--- src/rtl/uart_tx_fifo.sv ---
// Byte FIFO feeding the UART transmitter. Issues one byte per frame and holds
// tx_data stable from issue until the transmitter reports idle again.
module uart_tx_fifo #(
    parameter int unsigned  DEPTH   = 8,
    localparam int unsigned LEVEL_W = $clog2(DEPTH) + 1
) (
    input  logic               clk,
    input  logic               rst,
    input  logic               wr_en,
    input  logic [7:0]         wr_data,
    input  logic               flush,
    input  logic               tx_en,
    output logic               full,
    output logic               empty,
    output logic [LEVEL_W-1:0] level,
    output logic               overflow,
    output logic               tx_data_valid,
    output logic [7:0]         tx_data,
    input  logic               tx_busy
);

    localparam int unsigned PTR_W = $clog2(DEPTH);

    typedef enum logic [1:0] {
        StIdle,
        StWaitBusy,
        StWaitDone
    } state_e;

    state_e               state_q, state_d;
    logic [7:0]           mem [DEPTH];
    logic [PTR_W-1:0]     wr_ptr_q, rd_ptr_q;
    logic [LEVEL_W-1:0]   level_q, level_d;
    logic                 overflow_q;
    logic                 valid_q, valid_d;
    logic [7:0]           data_q, data_d;
    logic                 push, pop;

    assign full          = (level_q == LEVEL_W'(DEPTH));
    assign empty         = (level_q == '0);
    assign level         = level_q;
    assign overflow      = overflow_q;
    assign tx_data_valid = valid_q;
    assign tx_data       = data_q;

    // Flush overrides any write in the same cycle, so it also suppresses overflow.
    assign push = wr_en && !full && !flush;

    always_comb begin
        state_d = state_q;
        valid_d = valid_q;
        data_d  = data_q;
        pop     = 1'b0;
        unique case (state_q)
            StIdle: begin
                // A byte being flushed this cycle must not be issued either.
                if (tx_en && !empty && !tx_busy && !flush) begin
                    pop     = 1'b1;
                    valid_d = 1'b1;
                    data_d  = mem[rd_ptr_q];
                    state_d = StWaitBusy;
                end
            end
            StWaitBusy: begin
                if (tx_busy) begin
                    valid_d = 1'b0;
                    state_d = StWaitDone;
                end
            end
            StWaitDone: begin
                if (!tx_busy) begin
                    state_d = StIdle;
                end
            end
            default: state_d = StIdle;
        endcase
    end

    always_comb begin
        level_d = level_q;
        if (flush) begin
            level_d = '0;
        end else if (push && !pop) begin
            level_d = level_q + LEVEL_W'(1);
        end else if (pop && !push) begin
            level_d = level_q - LEVEL_W'(1);
        end
    end

    always_ff @(posedge clk) begin
        if (rst) begin
            state_q    <= StIdle;
            wr_ptr_q   <= '0;
            rd_ptr_q   <= '0;
            level_q    <= '0;
            overflow_q <= 1'b0;
            valid_q    <= 1'b0;
            data_q     <= 8'h00;
        end else begin
            state_q    <= state_d;
            level_q    <= level_d;
            overflow_q <= wr_en && full && !flush;
            valid_q    <= valid_d;
            data_q     <= data_d;
            if (flush) begin
                wr_ptr_q <= '0;
                rd_ptr_q <= '0;
            end else begin
                if (push) begin
                    wr_ptr_q <= wr_ptr_q + PTR_W'(1);
                end
                if (pop) begin
                    rd_ptr_q <= rd_ptr_q + PTR_W'(1);
                end
            end
        end
    end

    always_ff @(posedge clk) begin
        if (push) begin
            mem[wr_ptr_q] <= wr_data;
        end
    end

endmodule

--- config.mk ---
export PLATFORM = asap7
export DESIGN_NAME = uart_tx_fifo
export DESIGN_NICKNAME = d
export VERILOG_FILES = /design/src/rtl/uart_tx_fifo.sv
export SDC_FILE = /design/constraint.sdc
export NUM_CORES = 1
export LEC_CHECK = 0
export BUFFER_PORTS_ARGS = -buffer_cell BUFx2_ASAP7_75t_R
export CORE_MARGIN = 1.2
export CORE_UTILIZATION = 44
export CORNER = TC
export CTS_CLUSTER_SIZE = 20
export DETAILED_ROUTE_END_ITERATION = 7
export HOLD_SLACK_MARGIN = 6.0
export PLACE_DENSITY = 0.72
export SYNTH_ARGS = -nofsm -noshare
export SYNTH_HDL_FRONTEND = slang
export SYNTH_SLANG_ARGS = --single-unit
--- constraint.sdc ---
# times in ps, capacitances in fF
create_clock -name clk -period 481 [get_ports clk]
set_input_delay 72.15 -clock clk [delete_from_list [all_inputs] [get_ports clk]]
set_output_delay 72.15 -clock clk [all_outputs]
set_load 0.5 [all_outputs]
==> impl_metrics.py <==
metrics = {
    "clock_tree": {
        "cts_tree": "built",
        "clockRootBuffer": "BUFx4",
        "cts_setup_buffers": 0,
        "clk_latency_ps": 64,
        "cts.path.max_buffers": 2,
        "clock_sinks": 86,
        "holdBufCountCts": 0,
        "cts_resized": 0,
        "cts_made_buffers": 9,
        "htreeDepth": 3,
        "path_clk_slew_ps": 25,
    },
    "yosys": {
        "synth_top_area_share_pct": 42.1,
        "async_reset_ff_share_pct": 0,
        "synth_common_cells": "DFFHQNx1, NAND2x1, INVx1",
        "yosys.area.top_type": "DFFHQNx1",
        "ys_warn_count": 1,
        "synthFlopType": "DFFHQNx1",
        "yosys.cell_count.top_type": "DFFHQNx1",
        "synth_seq_cells": 86,
        "synth.area.top_cells": "DFFHQNx1, NAND2x1, OA21x2",
        "netlist_instances": 457,
        "synth.avg_cell_area_um2": 0.130,
        "seq_area_frac_synth_pct": 42.1,
        "syn_area_um2": 59.6,
        "synth_cell_types": 31,
        "syn_nets": 472,
    },
    "outcome": {
        "status": "finished, final reports clean",
    },
    "critical_path": {
        "endpoint_kind": "flop",
        "required_ps": 540,
        "path_max_fanout": 16,
        "critPathKind": "reg -> reg",
        "start_kind": "flop",
        "crit_arrival_ps": 385,
    },
    "pwr": {
        "power_density_nw_per_um2": 7240,
        "ir_drop_v": 0.00232,
        "power.leakage_uw": 0.0562,
    },
    "grt": {
        "overflow": 0,
        "grt_pass1_wl_um": 1600,
        "grt_usage_pct": 6.42,
        "grt_max_degree": 48,
        "grt_pass1_vias": 3331,
    },
    "die": {
        "die_h_um": 14.0,
        "initial_core_util_pct": 45.5,
        "die-area_um2": 197,
        "core_um2": 131,
        "rows": 42,
        "die_width_um": 14.0,
        "io-pin-count": 30,
    },
    "sta": {
        "finalClockSkew_ps": 4.30,
        "fmax_mhz": 3070,
        "hold_viol": 0,
        "rsz0062_at_grt": "no",
        "period_share_pct": 67.8,
        "relSlewSlack_pct": 49.5,
        "fin_crit_ps": 326,
        "drv_slew": 0,
        "finalSetupTns_ps": 0,
        "setup_violations": 0,
        "worstMarginPinSlew_ps": 162,
    },
    "placed_design": {
        "gp_congestion": 0.538,
        "dp_hpwl_um": 663,
        "io_buffers": 29,
    },
    "routing": {
        "wire_per_inst_um": 1.81,
        "avgViaCountPerCell": 6.72,
        "drt-pass1-iter-count": 3,
        "drt-total-wl_um": 1010,
        "drc": 0,
        "vias": 3736,
        "drtIter0Drc": 69,
        "antenna_left": 0,
    },
    "finish": {
        "area_growth_pct": 3.86,
        "num_antenna_cells": 0,
        "drive_gt1_share_pct": 31.6,
        "final_util_pct": 47.3,
        "fin_nets": 482,
    },
    "worst_hold_path": {
        "min_path_type": "in -> reg",
    },
    "run": {
        "max_cap_violations": 0,
    },
}
==> report_power, final <==
group / switching [uW] / internal, uW
Combinational: 22.4 / 32.5
Clock: 69.9 / 78.5
Sequential: 12.6 / 232
==> layout make-up <==
type	count	area, um2
multi-input cells	279	27.4
clock buffers	15	1.98
fillers	665	69.1
flip-flops and latches	86	25.1
clock inverters	1	0.0729
repair buffers	30	2.26
inverters	61	2.71
well taps	84	2.45
==> state kept, by name, summed over array words and instances (netlist names) <==
register       cells
mem               64
tx_data            8
level              4
rd_ptr_q           3
wr_ptr_q           3
state_q            2
overflow           1
tx_data_valid      1
==> through the flow <==
stage	total power (uW)	instances	hold WS [ps]	worst slack [ps]	instance area, um2
floorplan	300	457	63.7	171	59.6
global placement	307	540	65.4	145	59.9
detailed placement	308	540	65.4	140	59.9
CTS	449	556	21.7	157	61.9
global route	460	556	19.4	148	61.9
finish	448	556	22.8	155	61.9
==> cells in the final DEF (no fill, tap or decap), drive strengths merged <==
master | Yosys | layout
DFFHQN | 86 | 86
NAND2 | 77 | 77
INV | 61 | 62
BUF | 31 | 45
OA21 | 43 | 43
OA211 | 36 | 36
AO21 | 36 | 36
NOR2 | 27 | 27
OR4 | 15 | 15
AND3 | 15 | 15
AND2 | 7 | 7
AND4 | 7 | 7
OR3 | 4 | 4
XNOR2 | 2 | 2
OAI21 | 2 | 2
XOR2 | 2 | 2
AND5 | 1 | 1
AO211 | 1 | 1
AOI211 | 1 | 1
OR5 | 1 | 1
NOR3 | 1 | 1
FA | 1 | 1
==> layer usage <==
layer	routed length, um	up-vias	track usage, %
M3	487	140	12.9
M6	0	0	0
M1	-	1527	-
M4	72	13	2.32
M2	430	2056	14.4
M5	18	0	1.62
M7	0	-	0
==> kinds of logic (layout without fill, tap and decap cells) <==
group	count (synthesis)	in the layout	synth area share, %
AND/OR/NAND/NOR	155	155	23.6
AO/OA/AOI/OAI	119	119	20.9
buffers and inverters	92	107	12.1
flip-flops	86	86	42.1
XOR/XNOR	4	4	1.08
adder cells (fa/ha/maj)	1	1	0.342
==> worst max-delay path, stage by stage, from the launching register on <==
cell      delay, ps
DFFHQNx1         73
AND3x2           36
AOI211x1         43
AND4x1          103
NOR2x1           28
AO21x2           30
==> worst paths after layout <==
| kind | slack, ps | cells past startpoint | to | start |
|---|---|---|---|---|
| hold reg to reg | 65 | 2 | mem[3][3]$_DFFE_PP_ | mem[3][3]$_DFFE_PP_ |
| setup reg to reg | 155 | 5 | mem[4][6]$_DFFE_PP_ | level[2]$_SDFFE_PP0P_ |
| hold / removal | 23 | 2 | overflow$_SDFF_PP0_ | wr_en |
| setup / recovery | 155 | 5 | mem[4][6]$_DFFE_PP_ | level[2]$_SDFFE_PP0P_ |
No activity file was read; power rests on OpenSTA's default activity.
